$ cat src/rtl/modexp_datapath.sv
// Operand capture and multiply/reduce datapath for base^exp mod modulus,
// stepped by an external controller through initialize/en_multiply/en_modulo/done.
module modexp_datapath #(
  parameter int W = 16,
  parameter int E = 8
) (
  input  logic         clk,
  input  logic         reset,
  input  logic         in_valid,
  output logic         in_ready,
  input  logic [W-1:0] in_base,
  input  logic [E-1:0] in_exp,
  input  logic [W-1:0] in_modulus,
  output logic         input_data_ready,
  input  logic         initialize,
  input  logic         en_multiply,
  input  logic         en_modulo,
  input  logic         done,
  output logic         is_multiplication_done,
  output logic [W-1:0] result,
  output logic         result_valid,
  input  logic         result_ack,
  output logic         mod_zero_err
);

  typedef enum logic [1:0] {IDLE, LOADED, RUN, HOLD} state_t;

  state_t         state, next_state;
  logic [W-1:0]   base_r, mod_r, acc_r;
  logic [E-1:0]   exp_r, count_r;
  logic [2*W-1:0] prod_r;
  logic           pending_r;

  logic           run_mul_done;
  logic           mod_step, mul_step;
  logic [2*W-1:0] mul_full;
  logic [W-1:0]   mod_low;

  assign run_mul_done = (count_r == '0) && !pending_r;
  assign mul_full     = (2*W)'(acc_r) * (2*W)'(base_r);
  assign mod_low      = W'(prod_r % (2*W)'(mod_r));

  // A modulo in the same cycle clears pending first, so the multiply is
  // still accepted but consumes the pre-reduction accumulator.
  assign mod_step = en_modulo && pending_r;
  assign mul_step = en_multiply && (count_r != '0) && (!pending_r || mod_step);

  always_ff @(posedge clk) begin
    if (reset) state <= IDLE;
    else       state <= next_state;
  end

  always_comb begin
    next_state = state;
    case (state)
      IDLE:    if (in_valid && (in_modulus != '0)) next_state = LOADED;
      LOADED:  if (initialize) next_state = RUN;
      RUN:     if (done && run_mul_done) next_state = HOLD;
      HOLD:    if (result_ack && result_valid) next_state = IDLE;
      default: next_state = IDLE;
    endcase
  end

  always_comb begin
    in_ready               = (state == IDLE);
    input_data_ready       = (state == LOADED);
    is_multiplication_done = (state == RUN) ? run_mul_done : 1'b1;
  end

  always_ff @(posedge clk) begin
    if (reset) begin
      base_r       <= '0;
      exp_r        <= '0;
      mod_r        <= '0;
      acc_r        <= '0;
      prod_r       <= '0;
      count_r      <= '0;
      pending_r    <= 1'b0;
      result       <= '0;
      result_valid <= 1'b0;
      mod_zero_err <= 1'b0;
    end else begin
      mod_zero_err <= 1'b0;
      case (state)
        IDLE: begin
          if (in_valid) begin
            if (in_modulus != '0) begin
              base_r <= in_base;
              exp_r  <= in_exp;
              mod_r  <= in_modulus;
            end else begin
              mod_zero_err <= 1'b1;
            end
          end
        end
        LOADED: begin
          if (initialize) begin
            acc_r     <= (mod_r == W'(1)) ? '0 : W'(1);
            count_r   <= exp_r;
            prod_r    <= '0;
            pending_r <= 1'b0;
          end
        end
        RUN: begin
          if (mod_step) begin
            acc_r     <= mod_low;
            pending_r <= 1'b0;
          end
          if (mul_step) begin
            prod_r    <= mul_full;
            count_r   <= count_r - E'(1);
            pending_r <= 1'b1;
          end
          if (done && run_mul_done) begin
            result       <= acc_r;
            result_valid <= 1'b1;
          end
        end
        HOLD: begin
          if (result_ack && result_valid) result_valid <= 1'b0;
        end
        default: ;
      endcase
    end
  end

endmodule

$ cat config.mk
export PLATFORM = ihp-sg13g2
export DESIGN_NAME = modexp_datapath
export DESIGN_NICKNAME = d
export VERILOG_FILES = /design/src/rtl/modexp_datapath.sv
export SDC_FILE = /design/constraint.sdc
export NUM_CORES = 2
export LEC_CHECK = 0
export ABC_AREA = 0
export BUFFER_PORTS_ARGS = -buffer_cell sg13g2_buf_2
export CORE_UTILIZATION = 65
export CTS_CLUSTER_DIAMETER = 200
export CTS_CLUSTER_SIZE = 5
export DETAILED_ROUTE_END_ITERATION = 16
export GPL_ROUTABILITY_DRIVEN = 0
export PLACE_DENSITY = 0.81
export SKIP_LAST_GASP = 1
export SLEW_MARGIN = 20
export SYNTH_ARGS = -nofsm -noshare
export SYNTH_HDL_FRONTEND = slang
export SYNTH_SLANG_ARGS = --single-unit
export TNS_END_PERCENT = 1
$ cat constraint.sdc
create_clock -name clk -period 42.9 [get_ports clk]
set_input_delay 2.145 -clock clk [delete_from_list [all_inputs] [get_ports clk]]
set_output_delay 2.145 -clock clk [all_outputs]
set_load 0.1 [all_outputs]
# [Yosys cells after proc, flatten, opt, wreduce, memory -nomap -nowiden]
# Cells that the tools add are included.
[totals] ff_bits=117 in_bits=48 out_inout_bits=21
[classes] add_sub_neg=1 mul=1 n_div=1 eq_ne=11 mux=24 bitwise_logic=2 reduce_logical=23
[ops] operator="2-to-1 mux 32 bit" n=2
[ops] operator="one-hot mux 32 bit (2 select lines)" n=1
[ops] operator="modulo 32 x 16 -> 32 bit" n=1
[ops] operator="multiplier 16 x 16 -> 32 bit" n=1
[ops] operator="2-to-1 mux 16 bit" n=2
[ops] operator="one-hot mux 16 bit (2 select lines)" n=1
[ops] operator="equality test 16 x 1 -> 1 bit, second input constant" n=1
[ops] operator="2-to-1 mux 8 bit" n=2
[ops] operator="one-hot mux 8 bit (2 select lines)" n=1
[ops] operator="nonzero test 16 bit" n=1
[ops] operator="AND reduction 3 bit" n=5
[ops] operator="logical NOT 8 bit" n=1
[ops] operator="2-to-1 mux 1 bit" n=8
[ops] operator="2-to-1 mux 2 bit" n=4
[ops] operator="inequality test 2 bit, second input constant" n=4
[ops] operator="one-hot mux 2 bit (4 select lines)" n=1
[ops] operator="nonzero test 8 bit" n=1
[ops] operator="subtractor 8 x 1 -> 8 bit, second input constant" n=1
[ops] operator="logical AND 1 bit" n=7
[ops] operator="equality test 2 bit, second input constant" n=2
[ops] operator="inequality test 2 x 1 -> 1 bit, second input constant" n=2
[ops] operator="one-hot mux 1 bit (2 select lines)" n=2
[ops] operator="AND reduction 4 bit" n=1
[ops] operator="nonzero test 2 bit" n=2
[ops] operator="8 further kinds" n=9

# [Logic depth before layout (Yosys ltp)]
[depth] ltp_word=5 depth_mapped=391 depth_no_buf=255

# [Least setup slack after synthesis]
# No wires, ideal clock.
[synth_timing] kind="reg-to-reg" from="register mod_r[10]" to="register acc_r[1]" arrival_ns=39.234 path_slack_ns=3.548 path_stages_with_launch=367 n_path_buf=111 synth_period_minus_slack_ns=39.352 path_cell_list="dfrbpq_1 buf_16 nor4_2 buf_8 nand4_1 buf_2 a21o_1 buf_8 o21ai_1 or4_1 buf_8 and3_2 buf_8 a21oi_2 a221oi_1 buf_4 xnor2_1 buf_8 [331 not listed] nand3_1 buf_4 a221oi_1 nor4_2 nor2_1 a21o_1 a221oi_1 or2_2 a221oi_1 nor4_2 a221oi_1 o21ai_1 buf_8 nand4_1 nand4_1 xor2_1 a22oi_1 inv_1"
[synth_via] elab_chain_cells=3
[synth_rtl] element="start, declared" line="29" source="logic [W-1:0] base_r, mod_r, acc_r;"
[synth_rtl] element="start signal, assigned" line="90" source="mod_r <= in_modulus;"
[synth_rtl] element="modulo 32 x 16 -> 32 bit" line="41" source="assign mod_low = W'(prod_r % (2*W)'(mod_r));"
[synth_rtl] element="2-to-1 mux 16 bit" line="105" source="if (mod_step) begin"
[synth_rtl] element="one-hot mux 16 bit (2 select lines)" line="84" source="case (state)"
[synth_rtl] element="end signal, assigned" line="98" source="acc_r <= (mod_r == W'(1)) ? '0 : W'(1);"
[synth_rtl] element="end signal, assigned" line="106" source="acc_r <= mod_low;"
[synth_rtl] element="end, declared" line="29"
# No other way between the ends. The select of a mux whose other input is x is not followed.
# A chain may end at the register's enable or synchronous reset.

# [Worst setup path in the final report]
[layout_timing] from="register mod_r[10]" to="register acc_r[15]"
# Same word-level chain as after synthesis.

==> flow_metrics.py <==
metrics = {
    "detailed_routing": {
        "via_per_inst": 7.237,
        "wl_metal3_um": 114200,
        "route.antenna.remaining_nets": 0,
        "wire_per_inst_um": 28.99,
        "dr.pass1.iters": 5,
        "drt-total-wl_um": 275000,
        "metal2Wirelength_um": 109900,
        "vias": 68650,
        "wl_metal4_um": 46070,
        "drt_iter0_drc": 7545,
        "drcViolationCount": 0,
    },
    "setup_path": {
        "critPathSlowestCell": "nor4_2",
        "required_ns": 43.05,
        "cp_slowest_stage_delay_ns": 0.32,
        "crit_path_start_kind": "flip-flop",
        "cpMostUsedCell": "buf_1",
        "cp_data_arrival_time_ns": 43.57,
        "critPathMaxFanout": 8,
        "path_class": "flip-flop to flip-flop",
        "path_buf_inv": 84,
        "cp-end-kind": "flip-flop",
        "cp_top_family": "compound AO/OA/AOI/OAI gates",
    },
    "timing": {
        "setup_slack_ns": -0.5128,
        "setup_tns_ns": -6.430,
        "period_needed_ns": 43.41,
        "hold_viol": 0,
        "report.final.setup_viol": 16,
        "drv_fanout": 1,
        "worst_slew_margin_rel": 0.7032,
        "slew_viol_final": 0,
        "worst_pin_slew_ns": 0.7441,
        "max_freq_mhz": 23.03,
        "post-route-period-util": 1.012,
        "skew_ns": 0.01206,
        "rsz0062_at_grt": "yes",
    },
    "placed_design": {
        "port_buffers": 68,
        "hpwl_um": 211000,
        "post_dp_cell_area_um2": 91280,
        "dp_slack_ns": -2.437,
    },
    "run_status": {
        "status": "finished, violations left",
        "violations": "max-fanout violations, negative setup slack",
    },
    "cells_and_area": {
        "synthToLayoutAreaGrowth_pct": -10.65,
        "final_nets": 9525,
        "fillers": 9385,
        "multiInputGateArea_um2": 76350,
        "n_antenna_cell": 0,
        "final_cell_area_um2": 99810,
        "drive_gt1_frac": 0.1222,
        "fin_util": 0.5848,
        "regArea_um2": 5744,
    },
    "grt": {
        "grt_pass1_wl_um": 389800,
        "grt_usage": 0.1570,
        "antenna_found_initial": 0,
        "grt_pass1_vias": 57562,
        "grt_max_degree": 17,
        "globalRoute.totalOverflow": 0,
    },
    "die": {
        "taps": 0,
        "coreArea_um2": 170700,
        "start_util": 0.6545,
        "row_count": 109,
        "die-area_um2": 202100,
        "num_io_pins": 69,
        "die_h_um": 449.6,
        "die_w_um": 449.6,
    },
    "logic_synthesis": {
        "ys_seq_area_frac": 0.05131,
        "ys_ff_latch": 117,
        "ys_warn_count": 1,
        "synth_cell_types": 49,
        "yosysTopAreaCell": "xnor2_1",
        "synthTopCellsByArea": "xnor2_1 (12%), buf_16 (12%), buf_8 (8.0%)",
        "syn-cell-area_um2": 111700,
        "syn_inst": 8954,
        "syn_area_per_cell_um2": 12.48,
        "ys.flop_type": "dfrbpq_1",
        "yosysTopAreaCellShare": 0.1201,
    },
    "clock_tree": {
        "clockBufferDepth": 3,
        "cts_tree": "done",
        "h-tree-depth": 5,
        "clkTransAtPathRegs_ns": 0.02,
        "cts-root-buf": "buf_16",
        "cts_buffers": 49,
        "clk_latency_ns": 0.30,
        "clock_sinks": 117,
    },
    "hold_path": {
        "hold_class": "flip-flop to flip-flop",
    },
    "job": {
        "drv_cap": 0,
    },
}
==> cell type report <==
type	count	area share
multi-input cells	7265	0.7649
repair buffers	1660	0.1296
flip-flops and latches	117	0.05755
clock buffers	49	0.02227
inverters	267	0.01660
tie cells	117	0.008507
clock inverters	11	0.0005999
==> state kept, by name, summed over array words and instances (netlist names) <==
name	flops
acc_r	16
result	16
state	2
exp_r	8
prod_r	32
result_valid	1
pending_r	1
base_r	16
mod_r	16
mod_zero_err	1
count_r	8
==> path summary, 6_finish.rpt <==
check	slack, ns	end	start	cells after the start
hold reg to reg	0.29	exp_r[1]	exp_r[1]	2
setup reg to reg	-0.51	acc_r[15]	mod_r[10]	323
hold / removal	0.29	exp_r[1]	exp_r[1]	2
setup / recovery	-0.51	acc_r[15]	mod_r[10]	323
==> layout by cell type, fill, tap and decap left out, drive strengths merged, types with 183 or more instances in the layout <==
master and n:
a21o 251, a21oi 775, a221oi 238, and2 254, buf 1709, inv 278, nand2 1175, nand3 307
nor2 885, nor3 210, o21ai 862, or2 183, xnor2 924
==> layer usage <==
layer,GRT usage,part of all wire
Metal2,0.3581,0.40
Metal3,0.2496,0.42
Metal4,0.02769,0.17
Metal5,0.004343,0.018
==> per-stage QoR <==
stage,instances,hold WS [ns]
floorplan,9070,0.2773
global placement,8711,0.2883
detailed placement,8711,0.2922
CTS,8854,0.2973
global route,9486,0.3147
finish,9486,0.2935
==> cell families after synthesis <==
group,Yosys count,share of synthesized area
simple gates,3778,0.3054
compound gates,2290,0.2157
buf+inv,1571,0.2684
xor+xnor,1106,0.1437
flops,117,0.05131
mux,91,0.01535
other cells,1,0.00006497
==> Yosys cell counts (144+ instances only) <==
master,n
buf_8,379
buf_16,288
a22oi_1,164
a21o_1,202
nand2b_1,147
and2_1,217
nor3_1,167
buf_4,214
buf_1,341
nand2_1,1061
xnor2_1,924
or2_1,144
inv_1,212
a221oi_1,238
nor2_1,770
nand3_1,307
o21ai_1,862
xor2_1,182
a21oi_1,640
==> repair_timing <==
action | in CTS | in global routing
endpoints found under the setup margin | 16 | 16
pin swaps | 48 | 458
hold buffers | 0 | 0
setup buffers | 83 | 634
resized for setup | 9 | 197
cloned | 0 | 0
==> worst reg2reg max path: cells and delay by family, from the launching register on <==
family | cells | stage delay [ns]
multiplexers | 6 | 1.04
XOR/XNOR | 14 | 2.12
AO/OA/AOI/OAI | 144 | 20.23
AND/OR/NAND/NOR | 75 | 10.97
flip-flops | 1 | 0.24
buffers and inverters | 84 | 8.68
Power is not shown: default switching activity piles up to over one toggle a cycle in this logic, so the estimate is an artifact.
